--- src/rtl/seq_divider.sv ---
// Restoring unsigned divider, one quotient bit per clock; done pulses WIDTH_N+1 edges after start, start ignored while busy.
// Optional DIV_ZERO_DETECT_EN: adds div_zero and short-circuits a zero divisor straight to DONE.
module seq_divider #(
  parameter int WIDTH_N = 17,
  parameter int WIDTH_D = 9
) (
  input  logic               clk,
  input  logic               rst,
  input  logic               start,
  input  logic [WIDTH_N-1:0] dividend,
  input  logic [WIDTH_D-1:0] divisor,
  output logic               busy,
  output logic               done,
  output logic [WIDTH_N-1:0] quotient,
  output logic [WIDTH_D-1:0] remainder
`ifdef DIV_ZERO_DETECT_EN
  ,
  output logic               div_zero
`endif
);

  localparam int CW = $clog2(WIDTH_N);

  typedef enum logic [1:0] {IDLE, RUN, DONE} state_t;

  state_t             state_q, state_d;
  logic [CW-1:0]      cnt;
  logic [WIDTH_N-1:0] num;
  logic [WIDTH_D-1:0] den;
  logic [WIDTH_D-1:0] rem_p;

  logic [WIDTH_D:0]   r_shift;
  logic [1:0]         diff_hi;
  logic [WIDTH_D-1:0] diff_lo;
  logic               ge;
  logic [WIDTH_D-1:0] r_next;
  logic [WIDTH_N-1:0] num_next;

  // The partial remainder never needs its top bit stored: the next step
  // only shifts in the low WIDTH_D bits. A negative difference always
  // lands with both high bits set, so that pattern is the borrow.
  always_comb begin
    r_shift              = {rem_p, num[WIDTH_N-1]};
    {diff_hi, diff_lo}   = {1'b0, r_shift} - {2'b00, den};
    ge                   = (diff_hi != 2'b11);
    r_next               = ge ? diff_lo : r_shift[WIDTH_D-1:0];
    num_next             = {num[WIDTH_N-2:0], ge};
  end

  always_comb begin
    state_d = state_q;
    case (state_q)
      IDLE: begin
        if (start) begin
`ifdef DIV_ZERO_DETECT_EN
          state_d = (divisor == '0) ? DONE : RUN;
`else
          state_d = RUN;
`endif
        end
      end
      RUN:     if (cnt == '0) state_d = DONE;
      DONE:    state_d = IDLE;
      default: state_d = IDLE;
    endcase
  end

  assign busy = (state_q != IDLE);
  assign done = (state_q == DONE);

  always_ff @(posedge clk) begin
    if (rst) begin
      state_q   <= IDLE;
      cnt       <= '0;
      num       <= '0;
      den       <= '0;
      rem_p     <= '0;
      quotient  <= '0;
      remainder <= '0;
`ifdef DIV_ZERO_DETECT_EN
      div_zero  <= 1'b0;
`endif
    end else begin
      state_q <= state_d;
      case (state_q)
        IDLE: begin
          if (start) begin
            num   <= dividend;
            den   <= divisor;
            rem_p <= '0;
            cnt   <= CW'(WIDTH_N - 1);
`ifdef DIV_ZERO_DETECT_EN
            div_zero <= (divisor == '0);
            if (divisor == '0) begin
              quotient  <= '1;
              remainder <= dividend[WIDTH_D-1:0];
            end
`endif
          end
        end
        RUN: begin
          num   <= num_next;
          rem_p <= r_next;
          cnt   <= cnt - CW'(1);
          if (cnt == '0) begin
            quotient  <= num_next;
            remainder <= r_next;
          end
        end
        default: ;
      endcase
    end
  end

endmodule

--- config.mk ---
export PLATFORM = ihp-sg13g2
export DESIGN_NAME = seq_divider
export DESIGN_NICKNAME = d
export VERILOG_FILES = /design/src/rtl/seq_divider.sv
export SDC_FILE = /design/constraint.sdc
export NUM_CORES = 1
export LEC_CHECK = 0
export BUFFER_PORTS_ARGS = -buffer_cell sg13g2_buf_2
export CAP_MARGIN = 20
export CORE_MARGIN = 30
export CORE_UTILIZATION = 58
export DETAILED_ROUTE_END_ITERATION = 10
export PLACE_DENSITY_LB_ADDON = 0.12
export SLEW_MARGIN = 20
export SYNTH_ARGS = -nofsm -noshare
export SYNTH_HDL_FRONTEND = slang
export SYNTH_SLANG_ARGS = --single-unit
export TNS_END_PERCENT = 20
--- constraint.sdc ---
create_clock -name clk -period 2.05 [get_ports clk]
set_clock_uncertainty 0.2 [all_clocks]
set_input_delay 0.41 -clock clk [delete_from_list [all_inputs] [get_ports clk]]
set_output_delay 0.41 -clock clk [all_outputs]
set_load 0.03 [all_outputs]
After elaboration in Yosys (flattened, before gate mapping)
Index checks and enable logic that the tools add are counted.
{"block": "op_classes", "n_addsub": 2, "n_eq_ne": 5, "reduce_logical": 8, "mux": 10}
{"op": "$pmux 17 s2", "count": 1}
{"op": "$mux 9", "count": 2}
{"op": "$pmux 9 s2", "count": 1}
{"op": "$mux 17", "count": 1}
{"op": "$sub 10x9->11", "count": 1}
{"op": "$pmux 5 s2", "count": 1}
{"op": "$reduce_and 2->1", "count": 4}
{"op": "$ne 2x2->1 const B", "count": 3}
{"op": "$logic_not 5->1", "count": 1}
{"op": "$mux 5", "count": 1}
{"op": "$sub 5x1->5 const B", "count": 1}
{"op": "$mux 2", "count": 2}
{"op": "$pmux 2 s2", "count": 1}
{"op": "$reduce_bool 2->1", "count": 2}
{"op": "$eq 2x1->1 const B", "count": 1}
{"op": "$eq 2x2->1 const B", "count": 1}
{"op": "$logic_not 2->1", "count": 1}
{"block": "totals", "input_bits": 29, "regBits": 68}

Logic depth before layout (Yosys ltp)
Gate-level depths: netlist of run 1.
{"block": "depth", "depth_word": 4, "mapped_depth": 10, "depth_no_buf": 8}

Least setup slack after synthesis of run 1
Ideal clock, no wire load.
{"block": "synth_timing", "path_kind": "reg2reg", "from": "reg num[16]", "to": "reg rem_p[1]", "n_path_buf": 2, "path_slack_ns": 0.388, "arrival_ns": 1.342, "required_ns": 1.730, "setup_time_ns": 0.120, "stages_incl_launch_ff": 11, "path_cell_list": "dfrbpq_1 -> buf_8 -> nor2b_2 -> a221oi_1 -> a21oi_2 -> or3_1 -> a21oi_2 -> buf_8 -> nand2_1 -> or3_1 -> nand3_1"}
{"block": "synth_between", "elab_chain_len": 4}
{"item": "start, declared", "line_no": "28", "text": "logic [WIDTH_N-1:0] num;"}
{"item": "start signal, assigned", "line_no": "88", "text": "num <= dividend;"}
{"item": "start signal, assigned", "line_no": "102", "text": "num <= num_next;"}
{"item": "$sub 10x9->11 *", "line_no": "44", "text": "{diff_hi, diff_lo} = {1'b0, r_shift} - {2'b00, den};"}
{"item": "$ne 2x2->1", "line_no": "45", "text": "ge = (diff_hi != 2'b11);"}
{"item": "$mux 9 *", "line_no": "46", "text": "r_next = ge ? diff_lo : r_shift[WIDTH_D-1:0];"}
{"item": "$pmux 9 s2 *", "line_no": "85", "text": "case (state_q)"}
{"item": "end signal, assigned", "line_no": "103", "text": "rem_p <= r_next;"}
{"item": "end, declared", "line_no": "30", "text": "logic [WIDTH_D-1:0] rem_p;"}
Mark *: on every way between the ends. The rest lies on a longest branch, timed or not.
A chain may end at the register's enable or synchronous reset.

Final worst setup path of run 1
Same ends and word-level chain as after synthesis.

==> results.yml, run 1 <==
synthesis:
  yosysTopAreaCell: "dfrbpq_1"
  netlist_area_um2: 7190
  netlist_instances: 485
  yosys-top-cells-area: "dfrbpq_1 (46%), nand2_1 (7.5%), a21oi_1 (6.2%)"
  synth_warnings: 1
  synth-seq-cells: 68
  synth-compound-area-share_pct: 16.0
  netlist.area_leader.share_pct: 46.4
  synth_comb_area_leader: "simple AND/OR/NAND/NOR gates"
  synth.mux.area_fraction_pct: 0.252
  synth_xor_area_share_pct: 1.82
  synth_area_per_cell_um2: 14.8
  synth_seq_area_share_pct: 46.4
  synth_cell_types: 33
  synth_simple_gate_area_share_pct: 28.5
worst_setup_path:
  crit-reg2reg-capture: "rem_p[1]"
  setup.worst_path.start: "num[16]"
  endpoint: "rem_p[1]"
  path_class: "register to register"
  worstSetupEndpointType: "register"
  crit_arrival_ns: 1.96
  r2r-start: "num[16]"
  cp.required_ns: 2.06
  critPathMaxFanout: 8
  r2r_cells: 9
  cp-start-kind: "register"
  reg2reg_slack_ns: 0.10
floorplanning:
  die_width_um: 171
  tap_cells: 0
  initial_core_util_pct: 59.1
  die_h_um: 171
  num_rows: 29
  core_um2: 12200
  pin_count: 57
  die_area_um2: 29300
power:
  pwr-share-comb_pct: 16.3
  seqPwrFrac_pct: 55.8
  p_sw_mw: 0.807
  swShare_pct: 22.7
  peakVddDrop_mv: 6.23
  powerDensity_nw_per_um2: 417
  clkPwrFrac_pct: 27.8
  intPower_mw: 2.75
  power_leakage_nw: 264
clock_tree:
  clk_latency_ns: 0.33
  post-cts-setup-buffers: 0
  cts_sinks: 68
  cts_htree_levels: 4
  cts_buffer_depth: 2
  cts_resized: 0
  cts_inserted_buffers: 17
  cts_tree: "done"
  clk_pin_slew_ns: 0.03
  root_buffer: "buf_4"
  cts_hold_buffers: 0
timing:
  finalSetupViolCount: 0
  fmax_mhz: 514
  drv_fanout: 1
  post-route-period-util_pct: 95.0
  relSlewSlack_pct: 82.8
  slew_viol_final: 0
  tns_ns: 0
  worst_slew_pin_slew_ns: 0.432
  hold_violations: 0
  fin_crit_ns: 1.95
  grt_setup_unrepaired: "no"
  fin_ws_ns: 0.103
hold_path:
  min-delay-start: "divisor[6]"
  holdPathStages: 3
  hold_class: "input pin to register"
drt:
  drt_pre_antenna_iters: 4
  drtAntennaViolNets: 0
  top_layer_used: "Metal5"
  metal3WireLength_um: 6280
  drc: 0
  vias_per_cell: 5.80
  drtIter0Drc: 274
  wl_metal4_um: 620
  wl_metal2_um: 7870
  num_vias: 3692
  wl_per_cell_um: 23.3
  wirelength_um: 14800
final_layout:
  syn_to_final_growth_pct: 18.7
  most-common-layout-cells: "nand2_1 (74), dfrbpq_1 (68), tiehi (68)"
  n_antenna_cell: 0
  fin_nets: 656
  drive_gt1_share_pct: 13.5
  final_common_cell: "nand2_1"
  fin_util_pct: 70.2
grt:
  first_global_vias: 3751
  antenna_found_initial: 0
  grt_pass1_wl_um: 23900
  grt_max_degree: 17
  grt_util_all_layers_pct: 7.16
  grt_overflow_total: 0
placed_design:
  dp_hpwl_um: 11800
  place_worst_setup_slack_ns: 0.146
  portBuffers: 56
  finalWeightedCongestion: 0.502
status:
  violations: "max-fanout violations"
  outcome: "complete, but fails checks"
flow_run:
  max_cap_viol_count: 0
-- through the flow --
step | std cells | hold slack, ns | cell area (um^2) | power (mW)
final | 637 | 0.0482 | 8530 | 3.56
after detailed placement | 608 | 0.0896 | 8070 | 2.58
after global placement | 608 | 0.0830 | 8070 | 2.56
after global routing | 637 | 0.0254 | 8530 | 3.71
after CTS | 637 | 0.0299 | 8530 | 3.58
after floorplan | 552 | 0.0806 | 7670 | 2.44
-- metal layers --
metal	GRT usage, %	vias to the layer above
Metal1	-	1943
Metal2	18.8	1642
Metal3	10.6	98
Metal4	0.123	9
Metal5	0	-
-- layout make-up --
cell class | instances | area, um^2
clock buffer | 17 | 392
clock inverter | 12 | 65.3
fill | 617 | 3620
inverter | 14 | 76.2
multi-input combinational | 359 | 3340
sequential | 68 | 3330
tie | 68 | 494
timing repair buffer | 99 | 829
-- cell usage after synthesis (all sizes together) --
cell type / count
nand2: 75
dfrbpq: 68
a21oi: 51
buf: 43
nor2: 42
nor2b: 30
o21ai: 28
nor3: 26
a221oi: 22
nand3: 21
inv: 14
nand2b: 11
xnor2: 9
and2: 8
a22oi: 6
nor4: 6
nand3b: 5
nand4: 5
or2: 5
a21o: 3
or3: 3
and3: 2
mux2: 1
tiehi: 1
-- critical path, stage by stage, from the launching register on --
cell	delay [ns]
dfrbpq_1	0.25
nor2b_2	0.09
a221oi_1	0.29
a21oi_2	0.22
or3_1	0.19
a21oi_2	0.10
buf_2	0.16
nand2_1	0.11
or3_1	0.17
nand3_1	0.04
-- power by group through the flow --
stage | registers, mW | clock network [mW] | logic [mW]
after global placement | 2.00 | 0 | 0.559
after floorplan | 2.01 | 0 | 0.436
final | 1.99 | 0.991 | 0.581
after CTS | 1.99 | 1.01 | 0.577
after detailed placement | 2.01 | 0 | 0.574
after global routing | 2.00 | 1.07 | 0.645
-- worst min path at each step --
stage	slack, ns	endpoint
finish	0.05	den[6]
global route	0.03	den[5]
CTS	0.03	den[7]
detailed placement	0.09	quotient[6]
global placement	0.08	remainder[6]
floorplan	0.08	rem_p[5]
-- sequential cells by signal (all words and copies together), names as in the netlist --
register,flops
num,17
quotient,17
den,9
rem_p,9
remainder,9
cnt,5
state_q,2
-- logic make-up (layout without fill, tap and decap cells) --
| group | Yosys count | in the layout |
|---|---|---|
| buffers and inverters | 57 | 142 |
| multiplexers | 1 | 1 |
| AO/OA/AOI/OAI | 110 | 110 |
| other | 1 | 68 |
| flip-flops | 68 | 68 |
| XOR/XNOR | 9 | 9 |
| AND/OR/NAND/NOR | 239 | 239 |
(Power assumes the default switching activity.)
==> run 2, diff against run 1 <==
Clock period 2.05 ns to 2 ns, I/O delays scaled along.
==> results.yml, run 2 (synthesized netlist as in run 1, its figures left out) <==
status:
  outcome: "complete, but fails checks"
  violations: "max-fanout violations"
worst_setup_path:
  critPathMaxFanout: 8
  crit-reg2reg-capture: "remainder[2]"
  cp.required_ns: 2.02
  setup.worst_path.start: "den[1]"
  path_class: "register to register"
  endpoint: "remainder[2]"
  crit_arrival_ns: 1.93
  r2r_cells: 10
  worstSetupEndpointType: "register"
  r2r-start: "den[1]"
  reg2reg_slack_ns: 0.09
  cp-start-kind: "register"
floorplanning:
  core_um2: 12200
  die_h_um: 171
  pin_count: 57
  initial_core_util_pct: 59.1
  num_rows: 29
  tap_cells: 0
  die_area_um2: 29300
  die_width_um: 171
clock_tree:
  cts_hold_buffers: 0
  root_buffer: "buf_4"
  cts_htree_levels: 4
  clk_pin_slew_ns: 0.04
  cts_sinks: 68
  clk_latency_ns: 0.33
  cts_buffer_depth: 2
  cts_inserted_buffers: 17
  cts_tree: "done"
final_layout:
  final_common_cell: "nand2_1"
  n_antenna_cell: 0
  seq_area_um2: 3330
  most-common-layout-cells: "nand2_1 (74), dfrbpq_1 (68), tiehi (68)"
  drive_gt1_share_pct: 13.9
  multi_input_area_um2: 3360
  nFillCells: 597
  syn_to_final_growth_pct: 20.1
  largestRegisters: "num (17), quotient (17)"
  final_area_um2: 8630
  fin_nets: 665
grt:
  grt_util_all_layers_pct: 7.12
  first_global_vias: 3701
  grt_overflow_total: 0
  antenna_found_initial: 0
  grt_use_metal2_pct: 18.4
  grt_pass1_wl_um: 23600
  grt.busiest_layer: "Metal2"
  metal4_usage_pct: 0.216
  grt_max_degree: 17
  grtUsagemetal3_pct: 10.7
placed_design:
  dp_hpwl_um: 11900
  portBuffers: 56
  finalWeightedCongestion: 0.507
  placed_cell_area_um2: 8100
timing:
  fin_crit_ns: 1.91
  post-route-period-util_pct: 95.7
  slew_viol_final: 0
  grt_setup_unrepaired: "no"
  worst_slew_pin_slew_ns: 0.372
  hold_violations: 0
  drv_fanout: 1
  tns_ns: 0
  fmax_mhz: 523
  relSlewSlack_pct: 85.2
  finalSetupViolCount: 0
drt:
  wl_per_cell_um: 23.4
  wirelength_um: 15100
  num_vias: 3755
  drc: 0
  drtIter0Drc: 263
  drtAntennaViolNets: 0
  vias_per_cell: 5.81
  drt_pre_antenna_iters: 4
power:
  swShare_pct: 22.8
  powerDensity_nw_per_um2: 426
  peakVddDrop_mv: 4.16
  power_leakage_nw: 262
  pwr-share-comb_pct: 16.9
  clkPwrFrac_pct: 27.7
  intPower_mw: 2.84
  p_sw_mw: 0.839
  seqPwrFrac_pct: 55.4
hold_path:
  hold_class: "input pin to register"
flow_run:
  max_cap_viol_count: 0
[run 2: how the worst min path moves through the flow]
stage                 startpoint      endpoint  slack [ns]  cells after the start
global placement    remainder[6]  remainder[6]        0.08                      2
global route          divisor[3]        den[3]      0.0003                      3
CTS                   divisor[3]        den[3]        0.02                      3
detailed placement  remainder[6]  remainder[6]        0.08                      2
finish                divisor[3]        den[3]        0.04                      3
floorplan               rem_p[5]      rem_p[5]        0.08                      2
[run 2: stage by stage]
stage,worst slack (ns),std cells,total power [mW],util (%),hold WS (ns)
floorplan,0.338,552,2.50,-,0.0806
global placement,0.142,611,2.63,66.7,0.0828
detailed placement,0.0883,611,2.65,66.7,0.0837
CTS,0.0749,640,3.67,70.4,0.0159
global route,0.0113,646,3.83,71.0,0.000282
finish,0.0867,646,3.68,71.0,0.0361
[run 2: layout make-up]
cell class | count | area share, %
tie | 68 | 5.72
clock inverter | 12 | 0.757
inverter | 14 | 0.883
multi-input combinational | 359 | 38.9
clock buffer | 17 | 4.54
timing repair buffer | 108 | 10.6
sequential | 68 | 38.6
[run 2: repair_timing]
action                     4_1_cts  5_1_grt
resized for setup                0        3
setup endpoints to repair        0        8
setup buffers                    0        6
[run 2: metal layers]
metal | vias to the layer above | wire [um]
Metal1 | 1962 | -
Metal2 | 1664 | 7800
Metal3 | 123 | 6480
Metal4 | 6 | 805
Metal5 | - | 64
[run 2: power groups by stage]
stage / Combinational [mW] / Sequential (mW) / Clock (mW)
3_3_place_gp: 0.574 / 2.05 / 0
2_1_floorplan: 0.447 / 2.06 / 0
6_report: 0.623 / 2.04 / 1.02
5_1_grt: 0.683 / 2.05 / 1.10
3_5_place_dp: 0.591 / 2.06 / 0
4_1_cts: 0.594 / 2.04 / 1.04
[run 2: critical path: stages, from the launching register on]
cell	delay [ns]
dfrbpq_1	0.20
nand2b_1	0.12
a221oi_1	0.29
o21ai_1	0.13
buf_1	0.10
or3_1	0.14
a21oi_2	0.18
buf_1	0.16
and2_1	0.11
nand3_1	0.08
nor2b_1	0.09
==> run 3, diff against run 2 <==
Settings changed: REMOVE_ABC_BUFFERS from default to 1, TNS_END_PERCENT 20 to default.
==> results.yml, run 3 (synthesized netlist as in run 1, its figures left out) <==
power:
  power_leakage_nw: 261
  powerDensity_nw_per_um2: 426
  p_sw_mw: 0.830
  pwr-share-comb_pct: 17.3
  seqPwrFrac_pct: 55.2
  clkPwrFrac_pct: 27.5
  peakVddDrop_mv: 8.75
  swShare_pct: 22.6
  intPower_mw: 2.85
  fin_total_pwr_mw: 3.68
worst_setup_path:
  r2r-start: "den[0]"
  cp-start-kind: "register"
  cp.required_ns: 2.00
  crit_arrival_ns: 1.87
  critPathMaxFanout: 5
  worstSetupEndpointType: "register"
  reg2reg_slack_ns: 0.13
  path_class: "register to register"
  r2r_cells: 9
  crit-reg2reg-capture: "rem_p[2]"
clock_tree:
  cts_buffer_depth: 2
  clk_latency_ns: 0.34
  cts_inserted_buffers: 17
  clk_pin_slew_ns: 0.03
  cts_htree_levels: 4
  cts_resized: 0
  cts_tree: "done"
  cts_sinks: 68
  root_buffer: "buf_4"
floorplanning:
  die_width_um: 171
  tap_cells: 0
  initial_core_util_pct: 59.1
  pin_count: 57
  num_rows: 29
  die_area_um2: 29300
  die_h_um: 171
  core_um2: 12200
grt:
  first_global_vias: 3741
  grt_pass1_wl_um: 23500
  grt_max_degree: 17
  antenna_found_initial: 0
  grt_overflow_total: 0
  grt_util_all_layers_pct: 7.08
final_layout:
  n_antenna_cell: 0
  fin_nets: 664
  nFillCells: 616
  syn_to_final_growth_pct: 20.1
  drive_gt1_share_pct: 14.0
  largestRegisters: "num (17), quotient (17)"
  final_area_um2: 8630
  most-common-layout-cells: "nand2_1 (74), dfrbpq_1 (68), tiehi (68)"
  final_common_cell: "nand2_1"
timing:
  post-route-period-util_pct: 93.4
  slew_viol_final: 0
  tns_ns: 0
  drv_fanout: 1
  grt_setup_unrepaired: "no"
  fin_crit_ns: 1.87
  whs_ns: 0.0350
  hold_violations: 0
  worst_slew_pin_slew_ns: 0.372
  relSlewSlack_pct: 85.2
  fmax_mhz: 536
  finalSetupViolCount: 0
status:
  outcome: "complete, but fails checks"
  violations: "max-fanout violations"
hold_path:
  holdPathStages: 3
  hold_class: "input pin to register"
  holdPathEnd: "den[6]"
  min-delay-start: "divisor[6]"
drt:
  drtAntennaViolNets: 0
  drtIter0Drc: 187
  num_vias: 3686
  wl_metal4_um: 466
  wl_per_cell_um: 23.2
  drc: 0
  vias_per_cell: 5.71
  wl_metal2_um: 7880
  drt_pre_antenna_iters: 4
  wirelength_um: 15000
  metal3WireLength_um: 6610
placed_design:
  placed_cell_area_um2: 8140
  portBuffers: 56
  dp_hpwl_um: 11900
  finalWeightedCongestion: 0.479
flow_run:
  max_cap_viol_count: 0
-- run 3: cell count changes in the layout (fill, tap and decap cells not counted), moves of 2 or more --
cell   previous run  this run
buf_1            45        41
buf_2            60        63
buf_4             4         1
buf_8            16        18
-- run 3: worst max-delay path by stage --
stage                              end  slack [ns]  depth (start not counted)  startpoint
after detailed placement      rem_p[2]        0.17                          9      den[0]
after global routing          rem_p[1]       0.005                         10    rem_p[0]
after CTS                     rem_p[2]        0.16                          9      den[0]
after global placement        rem_p[1]        0.24                         10     num[16]
final                         rem_p[2]        0.13                          9      den[0]
after floorplan           remainder[7]       -0.12                          7  state_q[1]
-- run 3: what timing repair did --
item | 4_1_cts | 5_1_grt
setup buffers | 0 | 1
endpoints found under the setup margin | 0 | 1
hold buffers | 0 | 1
hold endpoints to repair | 0 | 1
-- run 3: critical path, cell delays in order (launching register included) --
cell	delay, ns
dfrbpq_1	0.22
nor2b_2	0.13
a221oi_1	0.08
buf_1	0.13
o21ai_1	0.24
nor3_2	0.09
nor4_2	0.27
and2_1	0.23
a221oi_1	0.10
o21ai_1	0.06
-- run 3: power groups by stage --
stage / clock network (mW) / logic [mW] / registers [mW]
after floorplan: 0 / 0.364 / 2.07
after global placement: 0 / 0.593 / 2.05
after detailed placement: 0 / 0.611 / 2.05
after CTS: 1.03 / 0.614 / 2.03
after global routing: 1.08 / 0.699 / 2.04
final: 1.01 / 0.635 / 2.03
-- run 3: routing by layer --
layer | track usage [%] | vias to the layer above | share of wire (%)
Metal3 | 11.1 | 96 | 44
Metal2 | 18.0 | 1622 | 53
Metal5 | 0 | - | 0
Metal1 | - | 1968 | -
Metal4 | 0.0309 | 0 | 3.1
-- run 3: per-stage QoR --
| stage | setup slack (ns) | std cells | util (%) |
|---|---|---|---|
| finish | 0.133 | 645 | 71.0 |
| global route | 0.00460 | 645 | 71.0 |
| CTS | 0.158 | 643 | 70.7 |
| detailed placement | 0.172 | 614 | 67.0 |
| global placement | 0.240 | 614 | 67.0 |
| floorplan | -0.116 | 509 | - |
-- run 3: layout make-up --
class	count	area, um^2	area share (%)
multi-input cells	359	3340	38.7
tie cells	68	494	5.72
repair buffers	107	933	10.8
clock inverters	12	65.3	0.756
clock buffers	17	392	4.54
inverters	14	76.2	0.883
flip-flops and latches	68	3330	38.6
